<file path="src/rtl/vec_mem_sequencer.sv">
`default_nettype none
// ============================================================================
// Module   : vec_mem_sequencer
// Brief    : Splits one vlw/vsw vector access into LANES single-word memory
//            accesses and steers load data into vector register lanes.
// Revision : 1.0 - initial release
// ============================================================================
module vec_mem_sequencer #(
    parameter int ADDR_W = 32,
    parameter int DATA_W = 32,
    parameter int LANES  = 4
) (
    input  logic                       clk,
    input  logic                       rst,
    input  logic                       start,
    input  logic                       is_store,
    input  logic [ADDR_W-1:0]          base_addr,
    input  logic [LANES*DATA_W-1:0]    st_data,
    output logic                       stall,
    output logic                       done,
    output logic                       mem_req,
    output logic                       mem_we,
    output logic [ADDR_W-1:0]          mem_addr,
    output logic [DATA_W-1:0]          mem_wdata,
    input  logic                       mem_gnt,
    input  logic                       mem_rvalid,
    input  logic [DATA_W-1:0]          mem_rdata,
    output logic                       vreg_we,
    output logic [$clog2(LANES)-1:0]   vreg_lane,
    output logic [DATA_W-1:0]          vreg_wdata
);

    localparam int LANE_W = $clog2(LANES);
    localparam logic [LANE_W-1:0] c_LAST_LANE = LANE_W'(LANES - 1);
    localparam logic [LANE_W-1:0] c_ONE_LANE  = LANE_W'(1);

    typedef enum logic [1:0] {
        IDLE = 2'd0,
        REQ  = 2'd1,
        WAIT = 2'd2,
        DONE = 2'd3
    } state_t;

    state_t                  r_state;
    state_t                  w_next_state;
    logic [LANE_W-1:0]       r_lane;
    logic [LANE_W-1:0]       w_next_lane;
    logic                    r_is_store;
    logic [ADDR_W-1:0]       r_addr;
    logic [LANES*DATA_W-1:0] r_st_data;
    logic                    w_latch;
    logic [ADDR_W-1:0]       w_lane_addr;
    logic [DATA_W-1:0]       w_st_lanes [LANES];

    genvar gi;
    generate
        for (gi = 0; gi < LANES; gi++) begin : g_st_lanes
            assign w_st_lanes[gi] = r_st_data[gi*DATA_W +: DATA_W];
        end
    endgenerate

    // Lane offset is a word index; the sum wraps modulo 2^ADDR_W.
    assign w_lane_addr = r_addr + {{(ADDR_W-LANE_W-2){1'b0}}, r_lane, 2'b00};

    always_ff @(posedge clk or posedge rst) begin
        if (rst) begin
            r_state    <= IDLE;
            r_lane     <= '0;
            r_is_store <= 1'b0;
            r_addr     <= '0;
            r_st_data  <= '0;
        end else begin
            r_state <= w_next_state;
            r_lane  <= w_next_lane;
            if (w_latch) begin
                r_is_store <= is_store;
                r_addr     <= {base_addr[ADDR_W-1:2], 2'b00};
                r_st_data  <= st_data;
            end
        end
    end

    always_comb begin
        w_next_state = r_state;
        w_next_lane  = r_lane;
        w_latch      = 1'b0;
        stall        = 1'b0;
        done         = 1'b0;
        mem_req      = 1'b0;
        mem_we       = 1'b0;
        mem_addr     = '0;
        mem_wdata    = '0;
        vreg_we      = 1'b0;
        vreg_lane    = '0;
        vreg_wdata   = '0;
        case (r_state)
            IDLE: begin
                // Gated by rst so every output reads 0 while reset is held.
                stall = start & ~rst;
                if (start) begin
                    w_latch      = 1'b1;
                    w_next_lane  = '0;
                    w_next_state = REQ;
                end
            end
            REQ: begin
                stall    = 1'b1;
                mem_req  = 1'b1;
                mem_we   = r_is_store;
                mem_addr = w_lane_addr;
                if (r_is_store) begin
                    mem_wdata = w_st_lanes[r_lane];
                end
                if (mem_gnt) begin
                    if (!r_is_store) begin
                        w_next_state = WAIT;
                    end else if (r_lane == c_LAST_LANE) begin
                        w_next_state = DONE;
                    end else begin
                        w_next_lane = r_lane + c_ONE_LANE;
                    end
                end
            end
            WAIT: begin
                stall = 1'b1;
                if (mem_rvalid) begin
                    vreg_we    = 1'b1;
                    vreg_lane  = r_lane;
                    vreg_wdata = mem_rdata;
                    if (r_lane == c_LAST_LANE) begin
                        w_next_state = DONE;
                    end else begin
                        w_next_lane  = r_lane + c_ONE_LANE;
                        w_next_state = REQ;
                    end
                end
            end
            DONE: begin
                done         = 1'b1;
                w_next_state = IDLE;
            end
            default: begin
                w_next_state = IDLE;
            end
        endcase
    end

endmodule
`default_nettype wire

</file>
<file path="config.mk">
export PLATFORM = asap7
export DESIGN_NAME = vec_mem_sequencer
export DESIGN_NICKNAME = d
export VERILOG_FILES = /design/src/rtl/vec_mem_sequencer.sv
export SDC_FILE = /design/constraint.sdc
export NUM_CORES = 1
export LEC_CHECK = 0
export BUFFER_PORTS_ARGS = -buffer_cell BUFx2_ASAP7_75t_R
export CORE_MARGIN = 0.5
export CORE_UTILIZATION = 50
export CORNER = BC
export DETAILED_ROUTE_END_ITERATION = 7
export GPL_TIMING_DRIVEN = 0
export PLACE_DENSITY = 0.78
export SLEW_MARGIN = 20
export SYNTH_ARGS = -nofsm -noshare
export SYNTH_HDL_FRONTEND = slang
export SYNTH_SLANG_ARGS = --single-unit
export TNS_END_PERCENT = 1
</file>
<file path="constraint.sdc">
# times in ps, capacitances in fF
create_clock -name clk -period 1000 [get_ports clk]
set_input_delay 200 -clock clk [delete_from_list [all_inputs] [get_ports clk]]
set_output_delay 200 -clock clk [all_outputs]
set_load 0.5 [all_outputs]
</file>
==> results of run 1 <==
==> layer usage <==
metal | track usage | part of all wire | vias to the layer above
M7 | 0 | 0 | -
M6 | 0 | 0 | 0
M5 | 0.0369 | 0.047 | 2
M4 | 0.0362 | 0.13 | 221
M3 | 0.265 | 0.48 | 874
M2 | 0.321 | 0.35 | 5894
M1 | - | - | 4054
==> per-stage QoR <==
step	hold WS [ps]	util
floorplan	47.3	-
global placement	48.1	0.622
detailed placement	48.4	0.626
CTS	48.8	0.650
global route	49.8	0.650
finish	48.8	0.650
==> cells in the mapped netlist, types with 2 or more instances <==
master       count  share of area
OA21x2         196           0.15
DFFASRHQNx1    163           0.45
NAND2x1        158           0.10
INVx1           83          0.027
OR2x2           80          0.051
BUFx2           76          0.041
OA211x2         72          0.061
AND2x2          37          0.024
AND3x1          17          0.011
OR3x1           17          0.011
NOR2x1          12         0.0077
OR4x1           10         0.0075
AO21x1           8         0.0051
OAI21x1          8         0.0068
NOR3x1           5         0.0059
XOR2x2           5         0.0059
AOI21x1          4         0.0034
AND5x1           3         0.0026
AO31x2           3         0.0051
BUFx6f           3         0.0032
OR5x1            3         0.0026
AO32x1           2         0.0017
OA31x2           2         0.0032
==> power groups by stage <==
stage	Combinational (uW)	Sequential [uW]	Clock [uW]
2_1_floorplan	675	525	0
3_3_place_gp	834	535	0
3_5_place_dp	842	530	0
4_1_cts	845	524	228
5_1_grt	881	530	235
6_report	847	524	227
==> cell type report <==
cell class                      count  share of cell area
Buffer                             80              0.0345
Sequential cell                   163               0.350
Multi-Input combinational cell    654               0.368
Tie cell                          165              0.0409
Clock inverter                     13              0.0168
Tap cell                          122              0.0202
Clock buffer                       19              0.0205
Inverter                           83              0.0207
Timing Repair Buffer              299               0.128
==> kinds of logic after synthesis <==
logic type | synth area share
compound gates | 0.238
xor+xnor | 0.00705
fa+ha+maj | 0.00149
buf+inv | 0.0712
flops | 0.452
other cells | 0.000640
simple gates | 0.229
==> final timing paths <==
| check | start | to | slack [ps] |
|---|---|---|---|
| min in group asynchronous | rst | r_state[0] | 148 |
| setup reg to reg | r_state[0] | r_st_data[94] | 762 |
| hold / removal | r_st_data[121] | r_st_data[121] | 49 |
| hold reg to reg | r_st_data[121] | r_st_data[121] | 49 |
| setup / recovery | r_lane[1] | mem_addr[16] | 394 |
| max in group asynchronous | rst | r_st_data[12] | 736 |
==> sequential cells by signal (all words and copies together) (netlist names) <==
name / count
r_st_data: 128
r_state: 2
r_is_store: 1
r_addr: 30
r_lane: 2
==> worst max-delay path: stages (launching register included) <==
cell	delay (ps)
DFFASRHQNx1	51
BUFx2	32
INVx1	32
BUFx2	32
FAx1	33
OR5x1	40
BUFx6f	17
OR3x2	34
BUFx6f	21
OAI21x1	9
AND3x2	21
BUFx2	13
==> results.py, run 1 <==
metrics = {
    "hold_path": {
        "hp-class": "reg -> reg",
        "holdPathStages": 2,
    },
    "setup_path": {
        "cp_max_fo": 10,
        "cp.required_ps": 800,
        "critPathLaunchType": "flip-flop",
        "worst_setup_path_end_kind": "output pin",
        "setup.worst_path.class": "reg -> out",
        "r2r_cells": 7,
        "cp.arrival_ps": 406,
    },
    "cts": {
        "cts_tree": "built",
        "post-cts-setup-buffers": 0,
        "cts_buffer_depth": 2,
        "clkTransAtPathRegs_ps": 16,
        "cts-root-buf": "BUFx4",
        "cts_sinks": 163,
        "post_cts_resized": 0,
        "clock_latency_ps": 63,
        "cts_buffers": 17,
        "h-tree-depth": 4,
        "hold_buffers": 0,
    },
    "global_routing": {
        "grt_pass1_vias": 10225,
        "grt_first_pass_wirelength_mm": 5.16,
        "grt_max_degree": 49,
        "grtUsageTotal": 0.134,
        "grt_overflow": 0,
    },
    "final_layout": {
        "seqCellArea_um2": 61.8,
        "final_nets": 1662,
        "num-fill-cells": 1508,
        "drive_gt1_frac": 0.551,
        "final_area_um2": 176,
        "diodes": 0,
        "area_delta_synth_final_pct": 29.2,
        "fin_cells": 1598,
        "most-common-layout-cells": "373 x BUFx2, 196 x OA21x2, 163 x DFFASRHQNx1, 163 x TIEHIx1, 158 x NAND2x1",
        "multiInputGateArea_um2": 65.0,
        "layout_commonest_cell": "BUFx2",
    },
    "floorplanning": {
        "pin_count": 301,
        "die_h_um": 17.5,
        "start_util": 0.504,
        "fp.dieW_um": 17.5,
        "rows": 61,
        "dieArea_um2": 307,
        "core_area_um2": 271,
    },
    "routing": {
        "dr.pass1.iters": 3,
        "wl_m4_um": 433,
        "vias": 11045,
        "wl_per_cell_um": 2.14,
        "first_iter_violations": 165,
        "vias_per_cell": 6.91,
        "m2Wirelength_mm": 1.18,
        "routed_wl_mm": 3.43,
        "drcViolationCount": 0,
        "ant_nets": 0,
        "m3_length_mm": 1.65,
    },
    "power_and_ir_drop": {
        "sw_frac_of_total": 0.367,
        "internal_power_uw": 1010,
        "p_seq_frac": 0.328,
        "p_leak_uw": 0.0956,
        "ir_worst_vdd_v": 0.00362,
        "comb_power_share": 0.530,
        "finalPower_uw": 1600,
        "pwr-share-clk": 0.142,
        "power.density_mw_per_mm2": 9060,
        "switchingPower_uw": 586,
    },
    "timing": {
        "timing.final.crit_share": 0.606,
        "finalCriticalPeriod_ps": 606,
        "rsz0062_at_grt": "false",
        "setup-violations-final": 0,
        "worstMarginPinSlew_ps": 123,
        "relSlewSlack": 0.617,
        "slew_violations": 0,
        "tns_ps": 0,
        "clock_skew_ps": 4.87,
        "fmax_mhz": 1650,
        "setup_slack_ps": 394,
        "finalHoldViolations": 0,
    },
    "place": {
        "placed_area_um2": 170,
        "dp_hpwl_mm": 2.63,
        "finalWeightedCongestion": 0.547,
        "io_buffers": 296,
        "dp_slack_ps": 465,
        "placed_cells": 1566,
    },
    "yosys": {
        "ys.flop_type": "DFFASRHQNx1",
        "async_flop_share": 1.00,
        "yosysWarnings": 1,
        "syn_inst": 982,
        "synth.cell_area_um2": 137,
        "seq_area_frac_synth": 0.452,
        "synth_area_per_cell_um2": 0.139,
        "ys_seq_elements": 163,
        "yosysUniqueCellTypes": 38,
    },
    "job": {
        "cap_violations": 0,
    },
    "outcome": {
        "outcome": "finished clean",
    },
}
(Power assumes the default switching activity.)
==> run 2, diff against run 1 <==
Settings changed: CORE_UTILIZATION 50 to 49, PLACE_DENSITY 0.78 to 0.79.
Clock period 1000 ps to 485 ps, I/O delays scaled along.
==> results.py, run 2 (synthesis gave the netlist of run 1 again) <==
metrics = {
    "routing": {
        "wl_m4_um": 472,
        "m3_length_mm": 1.60,
        "routed_wl_mm": 3.40,
        "m2Wirelength_mm": 1.19,
        "wl_per_cell_um": 2.12,
        "first_iter_violations": 206,
        "vias": 11033,
        "drcViolationCount": 0,
        "vias_per_cell": 6.90,
        "dr.pass1.iters": 4,
        "ant_nets": 0,
    },
    "cts": {
        "clock_latency_ps": 63,
        "h-tree-depth": 4,
        "cts_buffers": 17,
        "cts-root-buf": "BUFx4",
        "clkTransAtPathRegs_ps": 17,
        "cts_tree": "built",
        "cts_buffer_depth": 2,
        "cts_sinks": 163,
    },
    "timing": {
        "fmax_mhz": 2150,
        "rsz0062_at_grt": "false",
        "timing.final.crit_share": 0.961,
        "setup-violations-final": 0,
        "finalHoldViolations": 0,
        "finalCriticalPeriod_ps": 466,
        "relSlewSlack": 0.655,
        "clock_skew_ps": 4.10,
        "setup_slack_ps": 19.1,
        "worstMarginPinSlew_ps": 110,
        "slew_violations": 0,
    },
    "global_routing": {
        "grt_first_pass_wirelength_mm": 5.29,
        "grt_max_degree": 47,
        "grtUsageTotal": 0.132,
        "grt_overflow": 0,
        "grt_pass1_vias": 10350,
    },
    "power_and_ir_drop": {
        "p_leak_uw": 0.0956,
        "ir_worst_vdd_v": 0.00843,
        "power.density_mw_per_mm2": 18700,
        "finalPower_uw": 3290,
    },
    "setup_path": {
        "r2r_cells": 7,
        "timing.rr.end": "r_st_data[94]",
        "cp_max_fo": 10,
        "cp_top_family": "buffers and inverters",
        "worstReg2RegStart": "r_state[0]",
        "cp.arrival_ps": 369,
        "worstPathCellList": "BUFx3 -> INVx2 -> BUFx2 -> FAx1 -> OR5x1 -> BUFx6f -> OR3x2 -> BUFx6f -> OAI21x1 -> AND3x2 -> BUFx2",
        "ff2ff_setup_slack_ps": 247,
        "critPathLaunchType": "flip-flop",
        "setup.worst_path.class": "reg -> out",
        "path_buf_inv": 6,
        "cp.depth": 11,
        "max_stage_delay_ps": 50,
        "cp.required_ps": 388,
        "worst_setup_path_end_kind": "output pin",
        "cp_slowest_cell": "DFFASRHQNx1",
    },
    "hold_path": {
        "holdPathStages": 2,
        "hold_end": "r_st_data[77]",
        "hp-class": "in -> reg",
        "min-delay-start": "st_data[77]",
    },
    "place": {
        "finalWeightedCongestion": 0.564,
        "dp_hpwl_mm": 2.64,
        "io_buffers": 296,
        "placed_area_um2": 170,
        "dp_slack_ps": 51.2,
    },
    "outcome": {
        "outcome": "finished clean",
    },
    "floorplanning": {
        "pin_count": 301,
        "rows": 61,
        "die_h_um": 17.7,
        "dieArea_um2": 313,
        "start_util": 0.499,
        "core_area_um2": 274,
        "fp.dieW_um": 17.7,
    },
    "final_layout": {
        "largest_reg_flops": 128,
        "final_area_um2": 176,
        "area_delta_synth_final_pct": 28.9,
        "final_nets": 1662,
        "drive_gt1_frac": 0.552,
        "regMostFlops": "r_st_data",
        "most-common-layout-cells": "370 x BUFx2, 196 x OA21x2, 163 x DFFASRHQNx1, 163 x TIEHIx1, 158 x NAND2x1",
        "diodes": 0,
        "post-route-util": 0.643,
        "top_regs": "r_st_data: 128 flops, r_addr: 30 flops",
        "layout_commonest_cell": "BUFx2",
    },
    "job": {
        "cap_violations": 0,
    },
}
run 2: cell types whose count changed in the layout (fill, tap and decap cells not counted), sizes merged:
cell | before | now
CKINVDC | 7 | 5
INV | 89 | 91
run 2: cell type report:
| cell class | count | area [um^2] |
|---|---|---|
| Buffer | 79 | 6.04 |
| Sequential cell | 163 | 61.8 |
| Tie cell | 165 | 7.22 |
| Clock inverter | 13 | 2.39 |
| Clock buffer | 19 | 3.78 |
| Timing Repair Buffer | 300 | 22.6 |
| Tap cell | 122 | 3.56 |
| Inverter | 83 | 3.67 |
| Fill cell | 1592 | 97.9 |
| Multi-Input combinational cell | 654 | 65.0 |
run 2: stage by stage:
stage,setup TNS [ps],hold slack [ps],cells
global placement,-849,48.2,1563
detailed placement,0,48.3,1566
global route,0,42.8,1598
floorplan,0,47.3,1145
CTS,0,44.9,1599
finish,0,45.1,1598
run 2: layer usage:
metal  vias to the layer above  track usage
M1                        4054            -
M2                        5835        0.322
M3                         928        0.257
M4                         212       0.0404
M5                           2       0.0322
M6                           2            0
M7                           -            0
run 2: where the power goes:
| group | switching (uW) | internal, uW | total (uW) | leakage (uW) |
|---|---|---|---|---|
| logic | 794 | 954 | 1750 | 0.0710 |
| registers | 177 | 903 | 1080 | 0.0200 |
| clock network | 225 | 239 | 463 | 0.00466 |
run 2: repair_timing:
action / in CTS / in global routing
resized for setup: 1 / 1
pin swaps: 1 / 0
hold buffers: 0 / 0
setup buffers: 1 / 0
setup endpoints to repair: 13 / 10
run 2: how the worst max path moves through the flow:
| stage | slack (ps) | from | to |
|---|---|---|---|
| floorplan | 82 | rst | r_addr[10] |
| global placement | -11 | rst | r_st_data[9] |
| detailed placement | 51 | r_lane[1] | mem_addr[16] |
| CTS | 6 | r_lane[0] | mem_addr[16] |
| global route | 6 | r_lane[1] | mem_addr[16] |
| finish | 19 | r_lane[1] | mem_addr[16] |
==> run 3, diff against run 2 <==
Settings changed: CORE_UTILIZATION 49 to 35, MAX_ROUTING_LAYER from default to M5, PLACE_DENSITY 0.79 to default.
==> results.py, run 3 (synthesis gave the netlist of run 1 again) <==
metrics = {
    "setup_path": {
        "critPathLaunchType": "flip-flop",
        "cp.required_ps": 388,
        "worstPathCellList": "BUFx3 -> INVx2 -> BUFx2 -> FAx1 -> OR5x1 -> BUFx6f -> OR3x2 -> BUFx6f -> OAI21x1 -> OA211x2 -> BUFx2",
        "crit_end": "mem_addr[24]",
        "worst_setup_path_end_kind": "output pin",
        "timing.rr.end": "r_st_data[91]",
        "cp_max_fo": 10,
        "ff2ff_setup_slack_ps": 246,
        "cp.arrival_ps": 372,
        "cp_top_family": "buffers and inverters",
        "cp_slowest_cell": "DFFASRHQNx1",
        "max_stage_delay_ps": 50,
        "cp.depth": 11,
        "startpoint": "r_lane[1]",
        "r2r_cells": 7,
        "worstReg2RegStart": "r_state[0]",
        "setup.worst_path.class": "reg -> out",
        "path_buf_inv": 6,
    },
    "place": {
        "dp_hpwl_mm": 2.80,
        "placed_area_um2": 171,
        "finalWeightedCongestion": 0.624,
        "io_buffers": 296,
    },
    "floorplanning": {
        "start_util": 0.352,
        "dieArea_um2": 431,
        "fp.dieW_um": 20.8,
        "pin_count": 301,
        "core_area_um2": 388,
        "die_h_um": 20.8,
        "rows": 73,
    },
    "final_layout": {
        "multiInputGateArea_um2": 65.0,
        "final_nets": 1662,
        "most-common-layout-cells": "369 x BUFx2, 196 x OA21x2, 163 x DFFASRHQNx1, 163 x TIEHIx1, 158 x NAND2x1",
        "regMostFlops": "r_st_data",
        "final_area_um2": 176,
        "seqCellArea_um2": 61.8,
        "num-fill-cells": 2198,
        "top_regs": "r_st_data: 128 flops, r_addr: 30 flops",
        "area_delta_synth_final_pct": 29.1,
        "drive_gt1_frac": 0.552,
        "layout_commonest_cell": "BUFx2",
        "largest_reg_flops": 128,
        "diodes": 0,
    },
    "cts": {
        "h-tree-depth": 4,
        "cts_buffer_depth": 2,
        "cts_tree": "built",
        "cts-root-buf": "BUFx4",
        "cts_sinks": 163,
        "hold_buffers": 0,
        "clock_latency_ps": 64,
        "cts_buffers": 17,
        "clkTransAtPathRegs_ps": 17,
    },
    "hold_path": {
        "hp-class": "in -> reg",
    },
    "timing": {
        "rsz0062_at_grt": "false",
        "fmax_mhz": 2130,
        "tns_ps": 0,
        "finalCriticalPeriod_ps": 469,
        "finalHoldViolations": 0,
        "worstMarginPinSlew_ps": 101,
        "clock_skew_ps": 3.97,
        "timing.final.crit_share": 0.967,
        "relSlewSlack": 0.683,
        "slew_violations": 0,
        "setup-violations-final": 0,
    },
    "power_and_ir_drop": {
        "sw_frac_of_total": 0.356,
        "p_seq_frac": 0.326,
        "p_leak_uw": 0.0961,
        "comb_power_share": 0.526,
        "power.density_mw_per_mm2": 18800,
        "internal_power_uw": 2140,
        "switchingPower_uw": 1180,
        "ir_worst_vdd_v": 0.00467,
        "pwr-share-clk": 0.149,
    },
    "routing": {
        "dr.pass1.iters": 4,
        "wl_per_cell_um": 2.23,
        "first_iter_violations": 204,
        "routed_wl_mm": 3.62,
        "drcViolationCount": 0,
        "ant_nets": 0,
        "vias": 10896,
        "vias_per_cell": 6.72,
    },
    "outcome": {
        "outcome": "finished clean",
    },
    "global_routing": {
        "grt_first_pass_wirelength_mm": 5.47,
        "grt_pass1_vias": 10275,
        "grt_overflow": 0,
        "grt_max_degree": 46,
        "grtUsageTotal": 0.133,
    },
    "job": {
        "cap_violations": 0,
    },
}
## run 3: cell count changes in the layout (fill, tap and decap cells not counted), sizes merged
cell | before | now
INV | 91 | 92
CKINVDC | 5 | 1
BUF | 398 | 401
## run 3: worst register-to-register path, stage delays in order, from the launching register on
cell	delay, ps
DFFASRHQNx1	47
INVx1	22
OR3x1	25
BUFx2	22
BUFx2	34
BUFx2	36
NAND2x1	21
OA21x2	17
## run 3: repair_timing
item,CTS,global route
setup buffers,1,0
endpoints found under the setup margin,16,13
pin swaps,1,0
gates resized for setup,1,2
## run 3: cell type report
class | instances | share of cell area
multi-input cells | 654 | 0.369
flip-flops and latches | 163 | 0.350
repair buffers | 300 | 0.128
tie cells | 165 | 0.0409
plain buffers | 79 | 0.0343
clock buffers | 22 | 0.0257
well taps | 146 | 0.0241
inverters | 83 | 0.0208
clock inverters | 10 | 0.00670
## run 3: power groups by stage
| stage | Clock (uW) | Combinational [uW] | Sequential (uW) |
|---|---|---|---|
| 6_report | 493 | 1740 | 1080 |
| 5_1_grt | 515 | 1830 | 1090 |
| 3_5_place_dp | 0 | 1740 | 1090 |
| 4_1_cts | 500 | 1750 | 1080 |
| 3_3_place_gp | 0 | 1730 | 1110 |
| 2_1_floorplan | 0 | 1390 | 1080 |
## run 3: worst min-delay path by stage
stage,from,to,slack (ps),cells after the start
detailed placement,r_st_data[71],r_st_data[71],48,2
global placement,r_st_data[122],r_st_data[122],48,2
CTS,st_data[9],r_st_data[9],42,2
finish,st_data[10],r_st_data[10],44,2
global route,st_data[10],r_st_data[10],40,2
floorplan,r_st_data[0],r_st_data[0],47,2
## run 3: routing by layer
layer | global-route usage | vias up | routed length [um]
M1 | - | 4054 | -
M2 | 0.249 | 5885 | 1440
M3 | 0.197 | 755 | 1690
M4 | 0.0269 | 202 | 343
M5 | 0.0298 | 0 | 150
M6 | - | 0 | 0
M7 | - | - | 0
## run 3: metrics by stage
stage	hold WS (ps)	total power, uW	worst slack (ps)	instances	utilization
finish	44.4	3320	16.1	1622	0.454
CTS	41.7	3340	0.607	1623	0.454
global placement	48.3	2840	-32.6	1587	0.436
global route	39.8	3440	0.511	1622	0.454
detailed placement	48.2	2840	49.0	1590	0.439
floorplan	47.3	2470	81.8	1145	-
